--- config.mk ---
export PLATFORM = ihp-sg13g2
export DESIGN_NAME = act_readout_seq
export DESIGN_NICKNAME = d
export VERILOG_FILES = /design/src/rtl/act_readout_seq_pkg.sv /design/src/rtl/act_readout_seq_fifo.sv /design/src/rtl/act_readout_seq.sv
export SDC_FILE = /design/constraint.sdc
export NUM_CORES = 1
export LEC_CHECK = 0
export CORE_AREA = 30 30 205 208
export CTS_CLUSTER_DIAMETER = 150
export DETAILED_ROUTE_END_ITERATION = 10
export DIE_AREA = 0 0 235 238
export DONT_BUFFER_PORTS = 1
export GPL_ROUTABILITY_DRIVEN = 0
export PLACE_DENSITY = 0.82
export SLEW_MARGIN = 15
export SYNTH_ARGS = -nofsm -noshare
export SYNTH_HDL_FRONTEND = slang
export SYNTH_HIERARCHICAL = 1
export SYNTH_SLANG_ARGS = --single-unit
--- constraint.sdc ---
create_clock -name clk -period 2.52 [get_ports clk]
set_clock_uncertainty 0.05 [all_clocks]
set_input_delay 0.378 -clock clk [delete_from_list [all_inputs] [get_ports clk]]
set_output_delay 0.378 -clock clk [all_outputs]
set_load 0.05 [all_outputs]
--- src/rtl/act_readout_seq_pkg.sv ---
// Shared field layout, bus widths and sequencer state encoding for the
// activation read-out sequencer.
package act_readout_seq_pkg;

  localparam int ADDR_BUS_W   = 16;
  localparam int RDATA_BUS_W  = 32;

  localparam int PE_LSB       = 10;
  localparam int PE_W         = 6;
  localparam int ACT_ADDR_LSB = 0;
  localparam int ACT_ADDR_W   = 6;

  localparam int RD_IDX_LSB   = 16;
  localparam int IDX_W        = 12;
  localparam int RD_ACT_LSB   = 0;
  localparam int ACT_W        = 16;

  typedef enum logic [1:0] {
    ST_IDLE  = 2'd0,
    ST_ISSUE = 2'd1,
    ST_DRAIN = 2'd2,
    ST_FIN   = 2'd3
  } state_t;

  function automatic logic [ADDR_BUS_W-1:0] make_addr(input logic [PE_W-1:0]       pe,
                                                      input logic [ACT_ADDR_W-1:0] act);
    logic [ADDR_BUS_W-1:0] a;
    a = '0;
    a[PE_LSB +: PE_W]             = pe;
    a[ACT_ADDR_LSB +: ACT_ADDR_W] = act;
    return a;
  endfunction

endpackage

--- src/rtl/act_readout_seq_fifo.sv ---
// Synchronous first-word-fall-through FIFO; head entry is visible on o_data
// whenever o_empty is low.
module sync_fifo #(
  parameter int WIDTH = 28,
  parameter int DEPTH = 4
) (
  input  logic                       clk,
  input  logic                       rst_n,
  input  logic                       i_push,
  input  logic [WIDTH-1:0]           i_data,
  input  logic                       i_pop,
  output logic [WIDTH-1:0]           o_data,
  output logic                       o_full,
  output logic                       o_empty,
  output logic [$clog2(DEPTH):0]     o_count
);

  localparam int AW = $clog2(DEPTH);

  logic [WIDTH-1:0] r_mem [DEPTH];
  logic [AW-1:0]    r_wr;
  logic [AW-1:0]    r_rd;
  logic [AW:0]      r_count;
  logic             w_pop;
  logic             w_push;

  assign o_full  = (r_count == (AW+1)'(DEPTH));
  assign o_empty = (r_count == '0);
  assign o_count = r_count;
  assign o_data  = r_mem[r_rd];
  assign w_pop   = i_pop & ~o_empty;
  // A full FIFO may still accept a word in the same cycle its head leaves.
  assign w_push  = i_push & (~o_full | w_pop);

  always_ff @(posedge clk or negedge rst_n) begin
    if (!rst_n) begin
      for (int i = 0; i < DEPTH; i++) r_mem[i] <= '0;
      r_wr    <= '0;
      r_rd    <= '0;
      r_count <= '0;
    end else begin
      if (w_push) begin
        r_mem[r_wr] <= i_data;
        r_wr        <= r_wr + AW'(1);
      end
      if (w_pop) r_rd <= r_rd + AW'(1);
      case ({w_push, w_pop})
        2'b10:   r_count <= r_count + (AW+1)'(1);
        2'b01:   r_count <= r_count - (AW+1)'(1);
        default: r_count <= r_count;
      endcase
    end
  end

endmodule

--- src/rtl/act_readout_seq.sv ---
// Self-timed sweep of the accelerator's output activations in PE-major order,
// returning (index, activation) pairs on a ready/valid stream.
module act_readout_seq
  import act_readout_seq_pkg::*;
#(
  parameter int ADDR_W     = ADDR_BUS_W,
  parameter int RDATA_W    = RDATA_BUS_W,
  parameter int FIFO_DEPTH = 4
) (
  input  logic               clk,
  input  logic               rst,
  input  logic               interrupt,
  input  logic [11:0]        act_no,
  output logic               busy,
  output logic               done,
  output logic               read_en,
  input  logic               read_rdy,
  output logic [ADDR_W-1:0]  read_addr,
  output logic               read_data_rdy,
  input  logic               read_data_vld,
  input  logic [RDATA_W-1:0] read_data,
  output logic               out_vld,
  input  logic               out_rdy,
  output logic [11:0]        out_idx,
  output logic [15:0]        out_act
);

  localparam int CNT_W = $clog2(FIFO_DEPTH) + 1;
  localparam int FW    = IDX_W + ACT_W;

  state_t                r_state;
  logic                  r_int_d;
  logic                  r_start;
  logic                  r_busy;
  logic                  r_done;
  logic                  r_read_en;
  logic [11:0]           r_act_no;
  logic [11:0]           r_issued;
  logic [11:0]           r_received;
  logic [PE_W-1:0]       r_pe;
  logic [ACT_ADDR_W-1:0] r_act;

  logic [FW-1:0]    w_fifo_din;
  logic [FW-1:0]    w_fifo_dout;
  logic             w_full;
  logic             w_empty;
  logic [CNT_W-1:0] w_count;
  logic             w_pop;
  logic             w_push;
  logic             w_collect;
  logic             w_req_xfer;
  logic [11:0]      w_issued_n;
  logic [11:0]      w_received_n;
  logic [12:0]      w_used;
  logic             w_credit_ok;
  logic             w_more;
  logic             w_unused_rd;

  assign w_fifo_din   = {read_data[RD_IDX_LSB +: IDX_W], read_data[RD_ACT_LSB +: ACT_W]};
  assign w_unused_rd  = ^read_data[RDATA_W-1:RD_IDX_LSB+IDX_W];
  assign w_collect    = (r_state == ST_ISSUE) | (r_state == ST_DRAIN);
  assign w_push       = read_data_vld & read_data_rdy & w_collect;
  assign w_pop        = ~w_empty & out_rdy;
  assign w_req_xfer   = r_read_en & read_rdy;
  assign w_issued_n   = r_issued + 12'(w_req_xfer);
  assign w_received_n = r_received + 12'(w_push);
  // Slots already spoken for: entries held plus requests whose data has not
  // returned. Uses the registered count, so a pop this cycle is not credited yet.
  assign w_used       = 13'(w_count) + {1'b0, w_issued_n} - {1'b0, r_received};
  assign w_credit_ok  = w_used < 13'(FIFO_DEPTH);
  assign w_more       = w_issued_n != r_act_no;

  assign busy          = r_busy;
  assign done          = r_done;
  assign read_en       = r_read_en;
  assign read_addr     = ADDR_W'(make_addr(r_pe, r_act));
  assign read_data_rdy = (r_state == ST_IDLE) | ~w_full;
  assign out_vld       = ~w_empty;
  assign out_idx       = w_fifo_dout[ACT_W +: IDX_W];
  assign out_act       = w_fifo_dout[ACT_W-1:0];

  sync_fifo #(
    .WIDTH (FW),
    .DEPTH (FIFO_DEPTH)
  ) u_fifo (
    .clk     (clk),
    .rst_n   (rst),
    .i_push  (w_push),
    .i_data  (w_fifo_din),
    .i_pop   (w_pop),
    .o_data  (w_fifo_dout),
    .o_full  (w_full),
    .o_empty (w_empty),
    .o_count (w_count)
  );

  always_ff @(posedge clk or negedge rst) begin
    if (!rst) begin
      r_state    <= ST_IDLE;
      r_int_d    <= 1'b0;
      r_start    <= 1'b0;
      r_busy     <= 1'b0;
      r_done     <= 1'b0;
      r_read_en  <= 1'b0;
      r_act_no   <= '0;
      r_issued   <= '0;
      r_received <= '0;
      r_pe       <= '0;
      r_act      <= '0;
    end else begin
      r_int_d <= interrupt;
      r_start <= interrupt & ~r_int_d & ~r_busy;
      r_done  <= 1'b0;
      case (r_state)
        ST_IDLE: begin
          if (r_start) begin
            r_act_no   <= act_no;
            r_issued   <= '0;
            r_received <= '0;
            r_pe       <= '0;
            r_act      <= '0;
            r_busy     <= 1'b1;
            if (act_no == '0) begin
              r_state <= ST_FIN;
              r_done  <= 1'b1;
            end else begin
              r_state   <= ST_ISSUE;
              r_read_en <= w_count < CNT_W'(FIFO_DEPTH);
            end
          end
        end
        ST_ISSUE, ST_DRAIN: begin
          r_issued   <= w_issued_n;
          r_received <= w_received_n;
          if (w_req_xfer) begin
            r_pe <= r_pe + PE_W'(1);
            if (r_pe == '1) r_act <= r_act + ACT_ADDR_W'(1);
          end
          // A raised request stays put until the accelerator takes it.
          if (!(r_read_en && !read_rdy)) r_read_en <= w_more & w_credit_ok;
          if (!w_more && (w_received_n == r_act_no)) begin
            r_state <= ST_FIN;
            r_done  <= 1'b1;
          end else if (!w_more) begin
            r_state <= ST_DRAIN;
          end
        end
        ST_FIN: begin
          r_state <= ST_IDLE;
          r_busy  <= 1'b0;
        end
        default: r_state <= ST_IDLE;
      endcase
    end
  end

endmodule

==> results of run 1 <==
## stage by stage
step	total power, µW	hold slack (ns)
global route	14600	0.0391
floorplan	10200	0.171
finish	14000	0.0474
CTS	14000	0.0345
global placement	10900	0.174
detailed placement	11100	0.173
## critical path, stage by stage (launching register included)
cell and delay [ns]:
dfrbpq_1 0.25, and4_2 0.28, buf_1 0.10, buf_1 0.07, buf_1 0.06, buf_1 0.06, buf_1 0.07, nand2_1 0.09
buf_1 0.12, a21oi_1 0.19, and2_1 0.15, and4_1 0.16, nor4_1 0.06, nor4_1 0.16, nand4_1 0.15, or4_1 0.22
o21ai_1 0.10
## cell type report
class,count,share of cell area [%]
Multi-Input combinational cell,737,45.6
Clock buffer,49,7.24
Timing Repair Buffer,135,4.97
Inverter,26,0.690
Tie cell,4,0.140
Sequential cell,174,41.0
Clock inverter,14,0.367
## flip-flops by register name, indices dropped and copies added (netlist names), 2 cells and up
register / cells
r_act_no: 12
u_fifo/r_wr: 2
r_received: 12
u_fifo/r_mem: 112
r_pe: 6
r_state: 2
r_act: 6
r_issued: 12
u_fifo/o_count: 3
u_fifo/r_rd: 2
## power by group through the flow
stage	clock (µW)	combinational [µW]	sequential (µW)
finish	2830	5150	6050
global route	2950	5530	6140
CTS	2830	5110	6050
detailed placement	0	5040	6030
global placement	0	4910	5980
floorplan	0	4390	5780
## logic make-up (layout without fill, tap and decap cells)
group | after synthesis | count (layout) | share of synthesized area [%]
compound gates | 169 | 169 | 8.83
xor+xnor | 69 | 69 | 5.21
buf+inv | 107 | 224 | 6.55
flops | 174 | 174 | 44.3
mux | 171 | 171 | 19.1
other cells | 1 | 4 | 0.0377
simple gates | 328 | 328 | 16.0
## per-layer routing
metal / vias to the layer above / track usage, %
Metal5: - / 0
Metal4: 2 / 0.452
Metal3: 338 / 12.2
Metal2: 3944 / 23.7
Metal1: 4054 / -
## timing repair
item | 4_1_cts | 5_1_grt
endpoints found under the setup margin | 1 | 2
pin swaps | 0 | 5
endpoints found under the hold margin | 1 | 0
setup buffers | 0 | 16
hold buffers | 1 | 0
gates resized for setup | 1 | 4
## synth_stat cells (all sizes together)
library cell,instances,area share [%]
inv,26,0.74
nor3,33,1.6
tielo,1,0.038
mux4,28,5.5
xor2,29,2.2
nand3b,2,0.13
a221oi,14,1.1
a21oi,54,2.6
a22oi,12,0.68
or3,6,0.40
mux2,143,14
xnor2,40,3.0
nor2,64,2.5
nor4,25,1.6
and4,10,0.77
and3,9,0.59
nand3,32,1.5
nand2,57,2.2
nor2b,18,0.89
and2,16,0.76
or4,7,0.54
nand4,18,1.0
o21ai,73,3.4
a21o,16,1.1
buf,81,5.8
or2,13,0.61
dfrbpq,174,44
nand2b,18,0.85
## worst min path at each step
stage,to,from,cells past startpoint
2_1_floorplan,r_start$_DFF_PN0_,r_int_d$_DFF_PN0_,1
3_3_place_gp,r_start$_DFF_PN0_,r_int_d$_DFF_PN0_,1
3_5_place_dp,r_start$_DFF_PN0_,r_int_d$_DFF_PN0_,1
4_1_cts,r_start$_DFF_PN0_,interrupt,2
5_1_grt,r_act_no[10]$_DFFE_PN0P_,act_no[10],1
6_report,r_start$_DFF_PN0_,interrupt,2
==> run summary, run 1 <==
Sw Pwr = 4500 µW
Clk pwr share = 20.2%
Multi-input gate area = 9470 µm²
Final Util = 67.0%
H-Tree Depth = 5
Register Area = 8530 µm²
Place WS = -0.0514 ns
# rows = 47
Register share of total power = 43.1%
PwrDens = 675 nW/µm²
GRT Resource Usage Total = 8.78%
ANT cells = 0
Die width = 235 µm
Final WS setup = 0.0719 ns
Port bufs = 0
Initial antenna violation count = 0
Mean post-synth cell area = 18.9 µm²
Via-to-Cell Ratio = 7.32
Synthesized area = 19,200 µm²
CP Launch Type = register
Seq/Total Area, Yosys = 44.3%
Hold WC Path Type = input port to register
Metal3 Wirelength = 15.3 mm
FMAX = 408 MHz
Synth-to-Final Area Change = 8.02%
DRC Markers = 0
Detail Placement HPWL = 27.7 mm
Post-Layout Cell Count = 1,139
Slew Limit Headroom = 84.5%
Longest Clk Path Bufs = 3
Highest metal used = Metal5
Final setup violation count = 0
Distinct cells, synth = 43
Reg clk slew, reported paths = 0.03 ns
Die Height = 238 µm
Initial Utilization = 62.0%
Metal2 wire length = 21.0 mm
Failing checks = fanout limit
Filler cells = 1,334
Run status = finished with violations
WP data arrival = 2.64 ns
Most frequent cells in the layout = 173 x dfrbpq_1, 135 x mux2_1, 126 x buf_1, 73 x o21ai_1, 62 x nor2_1
Yosys reg bits = 174
Critical Path Start = r_issued[1]$_DFFE_PN0P_
Yosys warning count = 4
WL/cell = 33.7 µm
TritonCTS clock tree = built
Well Taps = 0
Reg-to-reg setup timing slack = 0.07 ns
Num CTS Buffers = 49
Skew-Pair Late Insertion Delay = 0.37 ns
Drt first pass iters = 5
Worst Path Class, Setup = register to register
Die Area = 55,900 µm²
Worst r2r dst = read_en$_DFFE_PN0P_
Sw Ratio = 32.1%
Drt total wl = 38.4 mm
First-pass GRT wire length = 58.0 mm
Reg2Reg Depth = 16
VDD IR max = 11,200 µV
Final Hold Viols = 0
Placed Area = 19,000 µm²
DRT iter0 DRCs = 581
Vias in the first global route = 8,132
Final critical-path share of the clock period = 97.1%
Metal4 WL = 2.06 mm
Root buffer cell = buf_8
Worst Path Required = 2.71 ns
CP max FO = 6
Cell Int Power = 9530 µW
Final Max Tran Viols = 0
Commonest non-fill, non-tap cell in the layout = dfrbpq_1
Post-layout net count = 1,177
Max cap viols = 0
Logic pwr share = 36.7%
Setup crit end kind = register
ANT nets after route = 0
Share of cells above drive strength 1 = 7.73%
Core Area = 31,000 µm²
Final instance area = 20,800 µm²
Placed cells = 1,059
Clock period minus final worst setup slack = 2.45 ns
Largest net degree at the start of global routing = 175
Max-fanout violation count = 1
Global route total overflow = 0
RSZ-0062 raised after global routing = yes
Setup TNS = 0 ns
RR Startpoint = r_issued[1]$_DFFE_PN0P_
Clock sinks = 174
DR vias = 8,338
CP endpoint = read_en$_DFFE_PN0P_
LEAKAGE = 0.804 µW
Actual slew at the worst max-slew pin = 0.390 ns
Syn Inst Count = 1,019
Io pins = 99
Power figures use the tool's default switching activity.
==> inputs of run 2 (changes only) <==
CORE_AREA = 18 18 193 196   (was 30 30 205 208)
DIE_AREA = 0 0 211 214   (was 0 0 235 238)
==> run 2 against run 1 <==
Compared with the run above:
- the run still ends with fanout limit unresolved
- fmax up 4.2%
- combinational power up 1%
- sequential cell count unchanged
- routed wire length about the same
- register-to-register slack better by 0.099 ns
==> run summary, run 2 (synthesis gave the netlist of run 1 again) <==
Core Area = 30,400 µm²
Hold Slack = 0.0511 ns
Filler cells = 1,273
Setup crit end kind = register
Worst Path Class, Setup = register to register
DR vias = 8,394
Longest Clk Path Bufs = 3
Detail Placement HPWL = 25.6 mm
Largest Register = u_fifo/r_mem
# rows = 46
Initial antenna violation count = 0
Final Hold Viols = 0
Run status = finished with violations
Max cap viols = 0
Io pins = 99
Most frequent cells in the layout = 170 x dfrbpq_1, 135 x mux2_1, 116 x buf_1, 73 x o21ai_1, 62 x nor2_1
TritonCTS clock tree = built
Die Area = 45,200 µm²
Failing checks = fanout limit
CP bufs+invs = 1
WL/cell = 34.0 µm
Vias in the first global route = 8,140
Drt total wl = 38.4 mm
Worst path max stage delay = 0.23 ns
DRT iter0 DRCs = 564
Die width = 211 µm
FMAX = 426 MHz
Final Max Tran Viols = 0
Largest net degree at the start of global routing = 175
Initial Utilization = 63.3%
Max FFs per register = 112
Slew Limit Headroom = 80.1%
Worst path slowest cell = nor4_1
VDD IR max = 11,900 µV
Num CTS Buffers = 49
Family with the most delay on the worst path = simple AND/OR/NAND/NOR gates
Global route total overflow = 0
PwrDens = 682 nW/µm²
Actual slew at the worst max-slew pin = 0.500 ns
Via-to-Cell Ratio = 7.43
Die Height = 214 µm
Synth-to-Final Area Change = 7.76%
Critical Path Start = read_en$_DFFE_PN0P_
CP max FO = 6
Final WS setup = 0.171 ns
LEAKAGE = 0.765 µW
CP Cell Sequence = and3_1 -> xor2_1 -> a21oi_1 -> nor4_1 -> a22oi_1 -> buf_1 -> a21o_1 -> and3_1 -> nor4_1 -> xnor2_1 -> or4_1 -> o21ai_1
First-pass GRT wire length = 58.4 mm
Clock sinks = 174
Place WS = -0.00144 ns
Max-fanout violation count = 1
WP data arrival = 2.53 ns
Skew-Pair Late Insertion Delay = 0.37 ns
Final critical-path share of the clock period = 93.2%
Clock period minus final worst setup slack = 2.35 ns
Commonest non-fill, non-tap cell in the layout = dfrbpq_1
Root buffer cell = buf_8
Port bufs = 0
Share of cells above drive strength 1 = 8.50%
Hold WC Path Type = input port to register
Min-delay src = interrupt
CP Launch Type = register
ANT cells = 0
RR Startpoint = read_en$_DFFE_PN0P_
DRC Markers = 0
Well Taps = 0
Drt first pass iters = 4
Reg clk slew, reported paths = 0.03 ns
H-Tree Depth = 5
GRT Resource Usage Total = 11.2%
Final Util = 68.3%
ANT nets after route = 0
Worst Path Required = 2.70 ns
Final setup violation count = 0
Post-layout net count = 1,168
-- run 2: cell types whose count changed in the layout (fill, tap and decap cells not counted), sizes merged --
cell / change
buf: -9
-- run 2: area by class of cell --
type                            instances  area [µm²]  share of cell area, %
Timing Repair Buffer                  126         940                   4.53
Clock inverter                         14        76.2                  0.368
Tie cell                                4        29.0                  0.140
Clock buffer                           49        1500                   7.25
Sequential cell                       174        8530                   41.1
Multi-Input combinational cell        737        9510                   45.9
Inverter                               26         143                  0.691
-- run 2: stage by stage --
| stage | cells | setup TNS (ns) | total power (µW) | cell area (µm²) |
|---|---|---|---|---|
| detailed placement | 1046 | -0.00144 | 11000 | 18900 |
| finish | 1130 | 0 | 14100 | 20700 |
| CTS | 1110 | 0 | 13900 | 20500 |
| global route | 1130 | -0.0105 | 14700 | 20700 |
| global placement | 1046 | 0 | 10800 | 18900 |
| floorplan | 1022 | 0 | 10200 | 19300 |
-- run 2: worst paths after layout --
| path | endpoint | slack (ns) | cells past startpoint |
|---|---|---|---|
| setup / recovery | read_en$_DFFE_PN0P_ | 0.17 | 12 |
| hold / removal | r_start$_DFF_PN0_ | 0.05 | 2 |
| setup reg to reg | read_en$_DFFE_PN0P_ | 0.17 | 12 |
| hold reg to reg | r_start$_DFF_PN0_ | 0.21 | 1 |
| max in group asynchronous | u_fifo/r_mem[107]$_DFFE_PN0P_ | 2.21 | 0 |
| min in group asynchronous | u_fifo/r_mem[99]$_DFFE_PN0P_ | 0.07 | 0 |
-- run 2: where the power goes --
part	internal, µW	switching (µW)
registers	5360	747
clock network	1900	930
logic	2290	2900
total	9560	4580
-- run 2: timing repair --
action | in CTS | in global routing
setup endpoints to repair | 0 | 3
setup buffers | 0 | 20
hold buffers | 1 | 0
resized for setup | 0 | 14
hold endpoints to repair | 1 | 0
-- run 2: per-layer routing --
layer	global-route usage, %	up-vias	routed length, µm
Metal5	0	-	16
Metal4	0.528	7	1900
Metal1	-	4032	-
Metal3	15.6	310	15500
Metal2	30.5	4045	21000
==> inputs of run 3 (changes only) <==
BUFFER_PORTS_ARGS = -buffer_cell sg13g2_buf_2   (was unset)
CORE_AREA = 18 18 199 202   (was 18 18 193 196)
DIE_AREA = 0 0 217 220   (was 0 0 211 214)
DONT_BUFFER_PORTS = unset   (was 1)
PLACE_DENSITY = 0.81   (was 0.82)
==> run 3 against run 2 <==
Compared with the run above:
- the run still ends with fanout limit unresolved
- fmax down 1.7%
- clock power barely moved
- combinational power up 10%
- routed wire length increased by 1.3%
- sequential cell count unchanged
- critical path type unchanged
==> run summary, run 3 (synthesis gave the netlist of run 1 again) <==
Reg clk slew, reported paths = 0.03 ns
Final WS setup = 0.130 ns
TritonCTS clock tree = built
Initial antenna violation count = 0
Final Max Tran Viols = 0
Reg-to-reg setup timing slack = 0.13 ns
Setup crit end kind = register
Root buffer cell = buf_8
ANT cells = 0
Most frequent cells in the layout = 174 x dfrbpq_1, 146 x buf_1, 135 x mux2_1, 100 x buf_2, 73 x o21ai_1
Final Hold Viols = 0
Final instance area = 21,900 µm²
DRC Markers = 0
Worst Path Required = 2.69 ns
Largest Register = u_fifo/r_mem
Port bufs = 90
Vias in the first global route = 8,815
Final setup violation count = 0
Skew-Pair Late Insertion Delay = 0.37 ns
Max FFs per register = 112
PwrDens = 663 nW/µm²
Die Area = 47,700 µm²
Via-to-Cell Ratio = 6.93
# rows = 48
Slew Limit Headroom = 77.3%
Run status = finished with violations
Setup TNS = 0 ns
Initial Utilization = 58.8%
Synth-to-Final Area Change = 13.7%
Max-fanout violation count = 1
FMAX = 418 MHz
Well Taps = 0
DRT iter0 DRCs = 561
Die Height = 220 µm
Die width = 217 µm
Drt first pass iters = 5
GRT Resource Usage Total = 10.7%
First-pass GRT wire length = 60.7 mm
CP Launch Type = register
Actual slew at the worst max-slew pin = 0.570 ns
Placed Area = 20,200 µm²
Largest net degree at the start of global routing = 17
LEAKAGE = 0.858 µW
WL/cell = 30.9 µm
Share of cells above drive strength 1 = 14.9%
Max cap viols = 0
Failing checks = fanout limit
ANT nets after route = 0
CP max FO = 6
Place WS = 0.00375 ns
H-Tree Depth = 5
Clock period minus final worst setup slack = 2.39 ns
Clock sinks = 174
Global route total overflow = 0
VDD IR max = 8010 µV
Hold WC Path Type = input port to register
Detail Placement HPWL = 27.6 mm
Drt total wl = 38.9 mm
Num CTS Buffers = 49
Commonest non-fill, non-tap cell in the layout = dfrbpq_1
Final critical-path share of the clock period = 94.8%
DR vias = 8,723
Core Area = 32,700 µm²
WP data arrival = 2.56 ns
Post-layout net count = 1,296
Worst Path Class, Setup = register to register
Io pins = 99
Longest Clk Path Bufs = 3
## run 3: stage by stage
stage | utilization, % | hold slack [ns] | total power, µW | instances
6_report | 66.8 | 0.0540 | 14500 | 1258
5_1_grt | 66.8 | 0.0247 | 15100 | 1258
4_1_cts | 66.5 | 0.0352 | 14400 | 1248
3_5_place_dp | 61.6 | 0.180 | 11400 | 1185
3_3_place_gp | 61.6 | 0.176 | 11300 | 1185
2_1_floorplan | - | 0.171 | 10200 | 1022
## run 3: final cells by class
| cell class | count | area (µm²) |
|---|---|---|
| Multi-Input combinational cell | 737 | 9480 |
| Sequential cell | 174 | 8520 |
| Clock inverter | 14 | 76.2 |
| Inverter | 26 | 143 |
| Clock buffer | 49 | 1500 |
| Tie cell | 4 | 29.0 |
| Timing Repair Buffer | 254 | 2120 |
| Fill cell | 1421 | 10900 |
## run 3: critical path, stage by stage (launching register included)
cell,delay [ns]
dfrbpq_1,0.26
and4_2,0.25
xnor2_1,0.16
xnor2_1,0.21
nand3_1,0.15
o21ai_1,0.09
a21oi_1,0.17
nor4_2,0.29
a221oi_1,0.16
nor4_2,0.19
xnor2_1,0.13
o21ai_1,0.13
## run 3: power by group
part | switching [µW] | internal (µW) | total (µW)
combinational | 3140 | 2580 | 5720
sequential | 593 | 5360 | 5950
clock | 928 | 1900 | 2830
total | 4660 | 9840 | 14500
## run 3: path summary, 6_finish.rpt
check                                          endpoint  cells past startpoint                 from
setup / recovery                    read_en$_DFFE_PN0P_                     11  read_en$_DFFE_PN0P_
hold / removal                        r_int_d$_DFF_PN0_                      1            interrupt
setup reg to reg                    read_en$_DFFE_PN0P_                     11  read_en$_DFFE_PN0P_
hold reg to reg                       r_start$_DFF_PN0_                      1    r_int_d$_DFF_PN0_
max in group asynchronous  u_fifo/r_mem[81]$_DFFE_PN0P_                      5                  rst
min in group asynchronous  u_fifo/r_mem[94]$_DFFE_PN0P_                      1                  rst
## run 3: what timing repair did
item,in CTS,in global routing
setup endpoints to repair,0,3
resized for setup,0,5
hold buffers,0,0
setup buffers,0,10
## run 3: routing by layer
layer / track usage (%) / part of all wire, % / vias up / routed length, µm
Metal4: 0.747 / 4.9 / 0 / 1890
Metal3: 14.7 / 40 / 282 / 15500
Metal5: 0 / 0 / - / 0
Metal1: - / - / 4287 / -
Metal2: 29.2 / 55 / 4154 / 21500
